File: src/rtl/spi_matrix_master.sv
// SPI mode-0 burst initiator: one command frame {rd,3'b000,count} then N 16-bit data frames.
// Optional internal MOSI->MISO loopback when SPI_MASTER_LOOPBACK_EN is defined.
module spi_matrix_master #(
  parameter int CLK_DIV = 4,
  parameter int WORD_W  = 16,
  parameter int CNT_W   = 12
) (
  input  logic              sys_clk,
  input  logic              sys_rst_n,
  input  logic              start,
  input  logic              rd,
  input  logic [CNT_W-1:0]  word_count,
  input  logic [WORD_W-1:0] tx_data,
  input  logic              tx_valid,
  output logic              tx_ready,
  output logic [WORD_W-1:0] rx_data,
  output logic              rx_valid,
  input  logic              loopback,
  output logic              busy,
  output logic              done,
  output logic              spi_cs_n,
  output logic              spi_sclk,
  output logic              spi_mosi,
  input  logic              spi_miso
);

  localparam int DIV_W = $clog2(CLK_DIV);
  localparam logic [DIV_W-1:0] DIV_LAST = DIV_W'(CLK_DIV - 1);

  typedef enum logic [2:0] {IDLE, CS_SETUP, LOAD, SHIFT, CS_HOLD} state_t;

  state_t            state_q;
  logic [DIV_W-1:0]  div_q;
  logic [4:0]        tick_q;
  logic              rd_q;
  logic [CNT_W-1:0]  left_q;
  logic              data_frame_q;
  logic              loaded_q;
  logic              rx_pend_q;
  logic [WORD_W-1:0] tx_sh_q;
  logic [WORD_W-1:0] rx_sh_q;
  logic              tx_ready_q;
  logic [WORD_W-1:0] rx_data_q;
  logic              rx_valid_q;
  logic              busy_q;
  logic              done_q;
  logic              cs_n_q;
  logic              sclk_q;
  logic              mosi_q;

  logic              div_tick_s;
  logic              sin_s;
  logic [WORD_W-1:0] cmd_s;
  logic [WORD_W-1:0] load_word_s;

  assign div_tick_s  = (div_q == DIV_LAST);
  assign cmd_s       = {rd, {(WORD_W-1-CNT_W){1'b0}}, word_count};
  assign load_word_s = rd_q ? {WORD_W{1'b0}} : tx_data;

`ifdef SPI_MASTER_LOOPBACK_EN
  assign sin_s = loopback ? mosi_q : spi_miso;
`else
  logic unused_loopback_s;
  assign unused_loopback_s = loopback;
  assign sin_s = spi_miso;
`endif

  assign tx_ready = tx_ready_q;
  assign rx_data  = rx_data_q;
  assign rx_valid = rx_valid_q;
  assign busy     = busy_q;
  assign done     = done_q;
  assign spi_cs_n = cs_n_q;
  assign spi_sclk = sclk_q;
  assign spi_mosi = mosi_q;

  // Transaction FSM, SCLK divider, shift registers and all registered outputs.
  always_ff @(posedge sys_clk) begin
    if (!sys_rst_n) begin
      state_q      <= IDLE;
      div_q        <= {DIV_W{1'b0}};
      tick_q       <= 5'd0;
      rd_q         <= 1'b0;
      left_q       <= {CNT_W{1'b0}};
      data_frame_q <= 1'b0;
      loaded_q     <= 1'b0;
      rx_pend_q    <= 1'b0;
      tx_sh_q      <= {WORD_W{1'b0}};
      rx_sh_q      <= {WORD_W{1'b0}};
      tx_ready_q   <= 1'b0;
      rx_data_q    <= {WORD_W{1'b0}};
      rx_valid_q   <= 1'b0;
      busy_q       <= 1'b0;
      done_q       <= 1'b0;
      cs_n_q       <= 1'b1;
      sclk_q       <= 1'b0;
      mosi_q       <= 1'b0;
    end else begin
      done_q     <= 1'b0;
      rx_valid_q <= 1'b0;
      // A full word was sampled on the previous edge; publish it now.
      if (rx_pend_q) begin
        rx_valid_q <= 1'b1;
        rx_data_q  <= rx_sh_q;
        rx_pend_q  <= 1'b0;
      end
      case (state_q)
        IDLE: begin
          div_q <= {DIV_W{1'b0}};
          if (start) begin
            if (word_count == {CNT_W{1'b0}}) begin
              done_q <= 1'b1;
            end else begin
              state_q      <= CS_SETUP;
              busy_q       <= 1'b1;
              cs_n_q       <= 1'b0;
              rd_q         <= rd;
              left_q       <= word_count;
              data_frame_q <= 1'b0;
              mosi_q       <= cmd_s[WORD_W-1];
              tx_sh_q      <= {cmd_s[WORD_W-2:0], 1'b0};
            end
          end
        end
        CS_SETUP: begin
          if (div_tick_s) begin
            state_q <= SHIFT;
            div_q   <= {DIV_W{1'b0}};
            tick_q  <= 5'd1;
            sclk_q  <= 1'b1;
            rx_sh_q <= {rx_sh_q[WORD_W-2:0], sin_s};
          end else begin
            div_q <= div_q + DIV_W'(1);
          end
        end
        SHIFT: begin
          if (div_tick_s) begin
            div_q  <= {DIV_W{1'b0}};
            tick_q <= tick_q + 5'd1;
            if (!tick_q[0]) begin
              sclk_q  <= 1'b1;
              rx_sh_q <= {rx_sh_q[WORD_W-2:0], sin_s};
              if (tick_q == 5'd30 && data_frame_q && rd_q) begin
                rx_pend_q <= 1'b1;
              end
            end else begin
              sclk_q  <= 1'b0;
              mosi_q  <= tx_sh_q[WORD_W-1];
              tx_sh_q <= {tx_sh_q[WORD_W-2:0], 1'b0};
              if (tick_q == 5'd31) begin
                if (left_q != {CNT_W{1'b0}}) begin
                  state_q    <= LOAD;
                  loaded_q   <= 1'b0;
                  tx_ready_q <= !rd_q;
                end else begin
                  state_q <= CS_HOLD;
                end
              end
            end
          end else begin
            div_q <= div_q + DIV_W'(1);
          end
        end
        LOAD: begin
          // Write bursts stall here with SCLK low until the host offers a word.
          if (!loaded_q) begin
            if (rd_q || (tx_valid && tx_ready_q)) begin
              loaded_q     <= 1'b1;
              tx_ready_q   <= 1'b0;
              left_q       <= left_q - CNT_W'(1);
              data_frame_q <= 1'b1;
              div_q        <= {DIV_W{1'b0}};
              mosi_q       <= load_word_s[WORD_W-1];
              tx_sh_q      <= {load_word_s[WORD_W-2:0], 1'b0};
            end
          end else if (div_tick_s) begin
            state_q <= SHIFT;
            div_q   <= {DIV_W{1'b0}};
            tick_q  <= 5'd1;
            sclk_q  <= 1'b1;
            rx_sh_q <= {rx_sh_q[WORD_W-2:0], sin_s};
          end else begin
            div_q <= div_q + DIV_W'(1);
          end
        end
        CS_HOLD: begin
          sclk_q <= 1'b0;
          if (div_tick_s) begin
            state_q <= IDLE;
            div_q   <= {DIV_W{1'b0}};
            cs_n_q  <= 1'b1;
            busy_q  <= 1'b0;
            done_q  <= 1'b1;
            mosi_q  <= 1'b0;
          end else begin
            div_q <= div_q + DIV_W'(1);
          end
        end
        default: begin
          state_q <= IDLE;
        end
      endcase
    end
  end

endmodule

File: config.mk
export PLATFORM = ihp-sg13g2
export DESIGN_NAME = spi_matrix_master
export DESIGN_NICKNAME = d
export VERILOG_FILES = /design/src/rtl/spi_matrix_master.sv
export SDC_FILE = /design/constraint.sdc
export NUM_CORES = 1
export LEC_CHECK = 0
export ABC_CLOCK_PERIOD_IN_PS = 1100
export BUFFER_PORTS_ARGS = -buffer_cell sg13g2_buf_2
export CORE_MARGIN = 24
export CORE_UTILIZATION = 30
export CTS_BUF_LIST = sg13g2_buf_4 sg13g2_buf_8 sg13g2_buf_16
export CTS_CLUSTER_DIAMETER = 80
export DETAILED_ROUTE_END_ITERATION = 16
export PLACE_DENSITY = 0.46
export SYNTH_ARGS = -nofsm -noshare
export SYNTH_HDL_FRONTEND = slang
export SYNTH_SLANG_ARGS = --single-unit
File: constraint.sdc
create_clock -name sys_clk -period 1.1 [get_ports sys_clk]
set_input_delay 0.055 -clock sys_clk [delete_from_list [all_inputs] [get_ports sys_clk]]
set_output_delay 0.055 -clock sys_clk [all_outputs]
set_load 0.05 [all_outputs]
==> run metrics, run 1 <==
CP max FO=6; CTS Buf Count=17; fin area=0.0119 mm2; filler cell count=1602; Die Span Y=210 um; Synth cell types=32; global-route wire length before repair=28.6 mm; Die ar.=0.0442 mm2; DR WL/cell=22.7 um; RSZ-0062 raised after global routing=yes; via count=4353; clock sinks=80; Power per Cell Area=1040 mW/mm2; CP cell instances=buf_8 -> nor2_2 -> buf_1 -> nand4_1 -> buf_4 -> buf_4 -> a21oi_2 -> buf_1 -> nor2_2 -> mux2_1; core area=0.0258 mm2; violated checks=fanout limit, setup timing; Cell Rows=42; post-DP HPWL=14.2 mm; Taps Inserted=0; status=finished with violations; global placement routability congestion=0.493; HP Class=input pin to flop; final setup margin=-131 ps; most frequent cell after synthesis=dfrbpq_1; Hold Fails Final Rpt=0; Relative slew margins=0.916; Final Max Slew Viols=0; DR pass1 iterations=4; GRT Resource Usage Total=0.0554; crit start category=flop; largest net degree at the start of global routing=17; dpl cells=753; htree depth=4; Post-synth top cells=dfrbpq_1, a21oi_1, nand2_1, nand2b_1, o21ai_1; Syn Area/Cell=15.2 um2; slew of the pin with the lowest slew margin=210 ps; Clock Root Buffer=buf_8; max-fanout violation count=1; Req. time, crit path=1270 ps; via/cell ratio=5.33; Tot Pwr=12.4 mW; TritonCTS clock tree=built; Crit Path Class=flop to flop; Clock Skew=14.1 ps; ys flop type=dfrbpq_1; Initial Util=0.307; placed cell areas=0.00990 mm2; FMAX=0.812 GHz; Critical Path AT=1400 ps; yosys warns=1; GRT overflow=0; final wirelength=18.5 mm; CP Capture Type=flop; initial antenna violation count=0; Die Wd=210 um; Top Ports=58; Longest Clk Path Bufs=2; Cells after Synth=521; vias in the first global route=4539; Tmin final=1230 ps; Post-Syn Area=0.00791 mm2; ant diodes=0; LEAKAGE=939 nW; port bufs=56; DR iter-0 viols=211; Tcrit/Tclk final=1.12; post-synthesis sequential area ratio=0.496; Clock Latency Late Sink=310 ps; dpl ws=-260 ps; CP max stage delay=200 ps; Crit-path slowest cell=dfrbpq_2; synth top area cells=dfrbpq_1, a21oi_1, nand2_1; synthesized flop and latch total=80; P&R area growth vs syn=50.4%; Final ANT Viol Nets=0; Layout Cells excl Fill=817; Yosys top cell area share=0.496; Peak VDD IR=15800 uV; setup violators final=56; maxcap violations=0; DRC viols=0; Final #Nets=840; cell accounting for the most synthesized area=dfrbpq_1; fraction of layout cells with a size suffix above 1=0.264; Worst-path clk slew=30 ps
==> layer usage <==
metal / GRT usage / share of wire / up-vias / wire length (um)
Metal4: 0.00108 / 0.024 / 0 / 439
Metal5: 0 / 0 / - / 0
Metal3: 0.0897 / 0.44 / 76 / 8090
Metal1: - / - / 2368 / -
Metal2: 0.136 / 0.54 / 1909 / 9990
==> metrics by stage <==
| step | setup TNS, ps | utilization | hold WS (ps) |
|---|---|---|---|
| floorplan | -163 | - | 161 |
| global placement | -8190 | 0.384 | 233 |
| detailed placement | -9750 | 0.384 | 235 |
| CTS | -2860 | 0.430 | 20.5 |
| global route | -6720 | 0.462 | 32.6 |
| finish | -3450 | 0.462 | 38.9 |
==> layout by cell type (no fill, tap or decap), types with 7 or more instances in the layout <==
| cell | n |
|---|---|
| a21oi_1 | 57 |
| buf_8 | 29 |
| buf_1 | 102 |
| a21oi_2 | 22 |
| nand4_1 | 7 |
| nor3_1 | 7 |
| nand2b_1 | 52 |
| nand3_1 | 8 |
| o21ai_1 | 42 |
| buf_16 | 23 |
| dfrbpq_2 | 7 |
| tiehi | 80 |
| and2_1 | 17 |
| buf_2 | 82 |
| nor2_2 | 10 |
| inv_1 | 23 |
| nand2_1 | 58 |
| a22oi_1 | 19 |
| dfrbpq_1 | 73 |
| buf_4 | 11 |
| nand2_2 | 15 |
| nor2_1 | 18 |
==> cell type report <==
type | count | area [um2] | share of cell area
clock buffers | 17 | 749 | 0.0630
clock inverters | 14 | 76.2 | 0.00641
inverters | 9 | 49.0 | 0.00412
multi-input cells | 385 | 3850 | 0.324
flip-flops and latches | 80 | 3930 | 0.331
tie cells | 80 | 581 | 0.0488
repair buffers | 232 | 2650 | 0.223
==> report_power, final <==
group	internal [mW]	switching, mW	total, mW
logic	2.55	1.98	4.53
clock network	2.22	1.03	3.25
registers	4.49	0.154	4.64
total	9.25	3.17	12.4
==> sequential cells by signal, summed over array words and instances, names as in the netlist <==
register,cells
rd_q,1
spi_cs_n,1
rx_data,16
left_q,12
tx_ready,1
rx_sh_q,16
loaded_q,1
done,1
spi_mosi,1
spi_sclk,1
div_q,2
state_q,3
rx_valid,1
data_frame_q,1
tx_sh_q,15
tick_q,5
rx_pend_q,1
busy,1
==> repair_timing <==
| item | in CTS | in global routing |
|---|---|---|
| hold endpoints to repair | 3 | 0 |
| setup buffers | 11 | 25 |
| endpoints found under the setup margin | 61 | 60 |
| pin swaps | 46 | 56 |
| hold buffers | 2 | 0 |
| gates resized for setup | 45 | 90 |
==> critical path: cells and delay by family (launching register included) <==
family,cells,cell delay [ps]
flip-flops,1,200
buffers and inverters,5,450
multiplexers,1,170
AO/OA/AOI/OAI,1,60
AND/OR/NAND/NOR,3,230
==> cell families (layout without fill, tap and decap cells) <==
family / count (synthesis) / after routing / synth area share
AO/OA/AOI/OAI: 150 / 150 / 0.183
XOR/XNOR: 1 / 1 / 0.00184
other: 1 / 80 / 0.000918
flip-flops: 80 / 80 / 0.496
buffers and inverters: 55 / 272 / 0.0514
multiplexers: 7 / 7 / 0.0163
AND/OR/NAND/NOR: 227 / 227 / 0.251
==> worst paths after layout <==
check	start	end	slack, ps	cells after the start
max	state_q[0]	state_q[0]	-130	10
min	rd	rd_q	40	3
max reg2reg	state_q[0]	state_q[0]	-130	10
min reg2reg	data_frame_q	rx_pend_q	280	2
Power figures use the tool's default switching activity.
==> run 2, diff against run 1 <==
--- a/config.mk
+++ b/config.mk
@@ -5,14 +5,14 @@
 export SDC_FILE = /design/constraint.sdc
 export NUM_CORES = 1
 export LEC_CHECK = 0
-export ABC_CLOCK_PERIOD_IN_PS = 1100
+export ABC_CLOCK_PERIOD_IN_PS = 1500
 export BUFFER_PORTS_ARGS = -buffer_cell sg13g2_buf_2
 export CORE_MARGIN = 24
 export CORE_UTILIZATION = 30
 export CTS_BUF_LIST = sg13g2_buf_4 sg13g2_buf_8 sg13g2_buf_16
 export CTS_CLUSTER_DIAMETER = 80
 export DETAILED_ROUTE_END_ITERATION = 16
-export PLACE_DENSITY = 0.46
+export PLACE_DENSITY = 0.44
 export SYNTH_ARGS = -nofsm -noshare
 export SYNTH_HDL_FRONTEND = slang
 export SYNTH_SLANG_ARGS = --single-unit
==> constraint.sdc (replaced) <==
create_clock -name sys_clk -period 1.5 [get_ports sys_clk]
set_input_delay 0.075 -clock sys_clk [delete_from_list [all_inputs] [get_ports sys_clk]]
set_output_delay 0.075 -clock sys_clk [all_outputs]
set_load 0.05 [all_outputs]
==> run 2 against run 1 <==
Against the previous run:
- the flow finishes with violations (fanout limit)
- via count fell by 9.5%
- routed wire length decreased by 8.9%
- sequential cell count is the same
- maximum frequency is 8.8% lower
- non-clock buffer count fell by 111
- die area unchanged
==> run metrics, run 2 (synthesis results as in run 1) <==
status=finished with violations; violated checks=fanout limit; HP Class=input pin to flop; Crit Path Class=flop to flop; post-DP HPWL=13.2 mm (-7.0%); Relative slew margins=0.899 (-0.0175); max-fanout violation count=1 (unchanged); Cell Rows=42 (unchanged); Worst-path clk slew=30 ps (about the same); Reg2Reg Launch Point=state_q[1]; Taps Inserted=0 (unchanged); Longest Clk Path Bufs=2 (unchanged); Final Max Slew Viols=0 (unchanged); CP max FO=8 (+2); final wirelength=16.9 mm (-8.9%); dpl ws=128 ps (+388 ps); Clock Skew=3.92 ps (-10.2 ps); Req. time, crit path=1660 ps (+390 ps); FMAX=0.741 GHz (-8.8%); initial antenna violation count=0 (unchanged); via/cell ratio=5.69 (+6.8%); setup violators final=0 (-100%); GRT Resource Usage Total=0.0524 (-0.00304); DRC viols=0 (unchanged); DR WL/cell=24.4 um (+7.5%); global placement routability congestion=0.496 (+0.63%); Final #Nets=729 (-13%); Die Span Y=210 um (unchanged); Die ar.=0.0442 mm2 (unchanged); Hold Fails Final Rpt=0 (unchanged); r2r setup slk=150 ps (+280 ps); crit path from=state_q[1]; CP Capture Type=flop; RSZ-0062 raised after global routing=no; slew of the pin with the lowest slew margin=253 ps (+43.8 ps); Tmin final=1350 ps (+119 ps); CTS Buf Count=17 (unchanged); Peak VDD IR=11800 uV (-25%); hold_ws=43.0 ps (+4.12 ps); largest net degree at the start of global routing=17 (unchanged); global-route wire length before repair=26.7 mm (-6.7%); Top Ports=58 (unchanged); hold path start=word_count[0]; core area=0.0258 mm2 (unchanged); port bufs=56 (unchanged); via count=3938 (-9.5%); final setup margin=150 ps (+281 ps); DR iter-0 viols=175 (-17%); fraction of layout cells with a size suffix above 1=0.129 (-0.136); Tcrit/Tclk final=0.900 (-0.219); P&R area growth vs syn=25.5%; Metal4 Wirelength=172 um (-61%); Clock Root Buffer=buf_8; ant diodes=0 (unchanged); Setup TNS=0 ps (+3450 ps); Initial Util=0.307 (unchanged); Clock Latency Late Sink=300 ps (about the same); TritonCTS clock tree=built; wire length on Metal2=8.99 mm (-10%); postcts setup bufs=0 (-11); clock sinks=80 (unchanged); Final ANT Viol Nets=0 (unchanged); Power per Cell Area=760 mW/mm2 (-27%); DR pass1 iterations=4 (unchanged); vias in the first global route=4203 (-7.4%); Metal3 Wirelength=7.69 mm (-5.0%); Critical Path AT=1510 ps (+110 ps); htree depth=4 (unchanged); LEAKAGE=1020 nW (+9.0%); maxcap violations=0 (unchanged); commonest cells after routing, fill and taps aside=dfrbpq_1, tiehi, a21oi_1; Die Wd=210 um (unchanged); GRT overflow=0 (unchanged); crit start category=flop
==> run 2: changes by cell type in the layout (fill, tap and decap cells not counted), moves of 14 or more <==
cell     before  now
buf_8        29    3
nand2_2      15    0
a21oi_2      22    1
inv_1        23    9
buf_1       102   54
buf_2        82   62
a21oi_1      57   78
nand2_1      58   73
==> run 2: cell type report <==
cell class	count	area (um2)
Tie cell	80	581
Sequential cell	80	3920
Clock buffer	17	749
Timing Repair Buffer	121	1050
Inverter	9	49.0
Fill cell	1693	15800
Multi-Input combinational cell	385	3570
==> run 2: worst paths after layout <==
path | end | depth (start not counted)
setup / recovery | left_q[2] | 7
hold / removal | left_q[0] | 3
setup reg to reg | left_q[2] | 7
hold reg to reg | rx_pend_q | 2
==> run 2: routing by layer <==
metal,GRT usage,up-vias,share of wire
Metal3,0.0882,45,0.46
Metal4,0,2,0.010
Metal2,0.125,1768,0.53
Metal1,-,2123,-
Metal5,0,-,0.0011
==> run 2: report_power, final <==
group / switching, mW / internal [mW] / total [mW]
Sequential: 0.146 / 3.28 / 3.43
Combinational: 1.06 / 0.750 / 1.81
Clock: 0.696 / 1.59 / 2.29
Total: 1.91 / 5.63 / 7.54
==> run 2: through the flow <==
| step | cell area [um2] | cells | utilization | power, mW |
|---|---|---|---|---|
| global route | 9920 | 692 | 0.385 | 7.93 |
| detailed placement | 9140 | 673 | 0.355 | 5.26 |
| CTS | 9920 | 692 | 0.385 | 7.60 |
| floorplan | 8480 | 600 | - | 4.71 |
| global placement | 9140 | 673 | 0.355 | 5.24 |
| finish | 9920 | 692 | 0.385 | 7.54 |
==> run 2: worst max-delay path, cell delays in order (launching register included) <==
cell and delay (ps):
dfrbpq_1 270, buf_1 130, nor2_1 50, a21oi_1 90
and4_1 290, buf_1 200, nand2_1 80, a21oi_1 90
==> run 2: timing repair <==
action                                  in CTS  in global routing
resized for setup                            0                  1
hold buffers                                 2                  0
hold endpoints to repair                     2                  0
endpoints found under the setup margin       0                  3
==> run 3, diff against run 2 <==
--- a/config.mk
+++ b/config.mk
@@ -5,13 +5,15 @@
 export SDC_FILE = /design/constraint.sdc
 export NUM_CORES = 1
 export LEC_CHECK = 0
+export ABC_AREA = 1
 export ABC_CLOCK_PERIOD_IN_PS = 1500
 export BUFFER_PORTS_ARGS = -buffer_cell sg13g2_buf_2
-export CORE_MARGIN = 24
+export CORE_MARGIN = 22
 export CORE_UTILIZATION = 30
 export CTS_BUF_LIST = sg13g2_buf_4 sg13g2_buf_8 sg13g2_buf_16
 export CTS_CLUSTER_DIAMETER = 80
 export DETAILED_ROUTE_END_ITERATION = 16
+export MAX_ROUTING_LAYER = Metal4
 export PLACE_DENSITY = 0.44
 export SYNTH_ARGS = -nofsm -noshare
 export SYNTH_HDL_FRONTEND = slang
==> run 3 against run 2 <==
Against the previous run:
- the run still ends with fanout limit unresolved
- cell area is 2.8% lower
- critical path type unchanged
- worst hold slack worse by 20 ps
- critical endpoint is now left_q[11]
- utilization is 1.4 points higher
==> run metrics, run 3 <==
hold_ws=23.5 ps (-19.5 ps); Post-Syn Area=0.00735 mm2 (-7.0%); commonest non-fill, non-tap cell in the layout=tiehi; Worst path top cell family by delay=simple AND/OR/NAND/NOR gates; crit start category=flop; Critical Path AT=1560 ps (+50 ps); vias in the first global route=3946 (-6.1%); placed cell areas=0.00872 mm2 (-4.6%); core area=0.0242 mm2 (-6.1%); filler cell count=1556 (-8.1%); slew of the pin with the lowest slew margin=195 ps (-58.6 ps); status=finished with violations; LEAKAGE=952 nW (-7.1%); Final #Nets=719 (-1.4%); via count=3706 (-5.9%); Crit-path slowest cell=dfrbpq_2; Crit path top cell by count=nor3_2; CP cell instances=nor2_2 -> nand4_1 -> nor3_2 -> nand3_1 -> nor3_2 -> buf_2 -> nand2_2 -> nand2_1 -> nand3b_1 -> a21oi_1; TritonCTS clock tree=built; fin area=0.00964 mm2 (-2.8%); HP Class=input pin to flop; max-fanout violation count=1 (unchanged); ys flop type=dfrbpq_1; Power per Cell Area=833 mW/mm2 (+9.6%); Die Wd=201 um (-4.7%); Synth cell types=28 (-13%); GRT overflow=0 (unchanged); global-route wire length before repair=24.4 mm (-8.7%); Die Span Y=201 um (-4.7%); synthesized flop and latch total=80 (unchanged); Crit Path Class=flop to flop; P&R area growth vs syn=31.2%; Syn Area/Cell=15.2 um2 (+0.29%); DR iter-0 viols=120 (-31%); CP max stage delay=190 ps (-100 ps); Tmin final=1390 ps (+39.3 ps); Relative slew margins=0.922 (+0.0234); clock sinks=80 (unchanged); Final Max Slew Viols=0 (unchanged); Clock Skew=4.67 ps (+0.748 ps); violated checks=fanout limit; setup violators final=0 (unchanged); Req. time, crit path=1670 ps (about the same); Clock Latency Late Sink=300 ps (about the same); Yosys top cell area share=0.533 (+0.0375); post-synthesis sequential area ratio=0.533 (+0.0375); via/cell ratio=5.43 (-4.5%); Cell Rows=41 (-2.4%); Post-synth top cells=dfrbpq_1, a21oi_1, o21ai_1, inv_1, nand2_1; Clock Root Buffer=buf_8; CTS Buf Count=17 (unchanged); storage element area=0.00392 mm2 (about the same); Die ar.=0.0402 mm2 (-9.1%); Top Ports=58 (unchanged); CP Capture Type=flop; fraction of layout cells with a size suffix above 1=0.158 (+0.0297); CP max FO=3 (-5); global placement routability congestion=0.589 (+19%); GRT Resource Usage Total=0.0752 (+0.0228); DRC viols=0 (unchanged); Longest Clk Path Bufs=2 (unchanged); yosys warns=1 (unchanged); commonest cells after routing, fill and taps aside=tiehi, dfrbpq_1, a21oi_1; Final ANT Viol Nets=0 (unchanged); synth top area cells=dfrbpq_1, a21oi_1, o21ai_1; final wirelength=15.3 mm (-9.5%); RSZ-0062 raised after global routing=yes; Initial Util=0.304 (-0.00290); FMAX=0.720 GHz (-2.8%); initial antenna violation count=0 (unchanged); Cells after Synth=483 (-7.3%); Peak VDD IR=22400 uV (+89%); Tot Pwr=8.03 mW (+6.6%); Layout Cells excl Fill=682 (-1.4%); Worst-path clk slew=30 ps (about the same); WP buf/inv=1 (-1); Taps Inserted=0 (unchanged); dpl cells=654 (-2.8%); multi-input logic area=0.00289 mm2 (-19%); most frequent cell after synthesis=dfrbpq_1; Layout Utilization=0.399 (+0.0137); cell accounting for the most synthesized area=dfrbpq_1; DR pass1 iterations=4 (unchanged); post-DP HPWL=12.2 mm (-7.5%); DR WL/cell=22.4 um (-8.2%); Tcrit/Tclk final=0.926 (+0.0262); htree depth=4 (unchanged); Hold Fails Final Rpt=0 (unchanged); port bufs=56 (unchanged); ant diodes=0 (unchanged); largest net degree at the start of global routing=17 (unchanged); maxcap violations=0 (unchanged)
-- run 3: cell count changes after synthesis, sizes merged, moves of 7 or more --
| cell | previous run | this run |
|---|---|---|
| inv | 9 | 62 |
| mux2 | 7 | 0 |
| nand3 | 8 | 24 |
| o21ai | 42 | 69 |
| nand2b | 52 | 5 |
| nor2b | 3 | 17 |
| nand2 | 73 | 43 |
| and2 | 19 | 1 |
| buf | 46 | 25 |
-- run 3: cell families (layout without fill, tap and decap cells) --
kind of cell	Yosys count	in the layout	share of synthesized area
other cells	1	80	0.000988
buf+inv	87	207	0.0741
flops	80	80	0.533
simple gates	144	144	0.170
compound gates	169	169	0.218
xor+xnor	2	2	0.00395
-- run 3: routing by layer --
| layer | share of wire | vias to the layer above | wire (um) | global-route usage |
|---|---|---|---|---|
| Metal5 | 0 | - | 0 | - |
| Metal4 | 0.014 | 0 | 217 | 0 |
| Metal3 | 0.42 | 41 | 6440 | 0.0857 |
| Metal2 | 0.56 | 1634 | 8610 | 0.137 |
| Metal1 | - | 2031 | - | - |
-- run 3: report_power, final --
part | switching (mW) | internal (mW) | total, mW
logic | 1.22 | 0.844 | 2.07
registers | 0.181 | 3.49 | 3.67
clock network | 0.697 | 1.59 | 2.29
total | 2.10 | 5.93 | 8.03
-- run 3: path summary, 6_finish.rpt --
kind / from / cells past startpoint / slack, ps / endpoint
setup / recovery: left_q[1] / 10 / 110 / left_q[11]
hold / removal: word_count[0] / 3 / 20 / left_q[0]
hold reg to reg: rx_sh_q[15] / 2 / 290 / rx_data[15]
setup reg to reg: left_q[1] / 10 / 110 / left_q[11]
-- run 3: final cells by class --
| type | instances | area share |
|---|---|---|
| clock buffer | 17 | 0.0777 |
| sequential | 80 | 0.407 |
| inverter | 62 | 0.0361 |
| timing repair buffer | 128 | 0.119 |
| multi-input combinational | 315 | 0.300 |
| tie | 80 | 0.0602 |
-- run 3: timing repair --
action	4_1_cts	5_1_grt
hold buffers	5	0
resized for setup	0	10
endpoints found under the hold margin	7	0
setup endpoints to repair	0	37
setup buffers	0	6
-- run 3: worst register-to-register path, stage by stage, from the launching register on --
cell and delay, ps:
dfrbpq_2 190, nor2_2 90, nand4_1 160, nor3_2 150, nand3_1 150, nor3_2 140, buf_2 120, nand2_2 50
nand2_1 40, nand3b_1 90, a21oi_1 70
-- run 3: stage by stage --
stage | worst slack [ps] | setup TNS, ps
3_3_place_gp | 46.1 | 0
2_1_floorplan | 231 | 0
3_5_place_dp | 20.0 | 0
6_report | 110 | 0
4_1_cts | 17.2 | 0
5_1_grt | -13.0 | -28.3
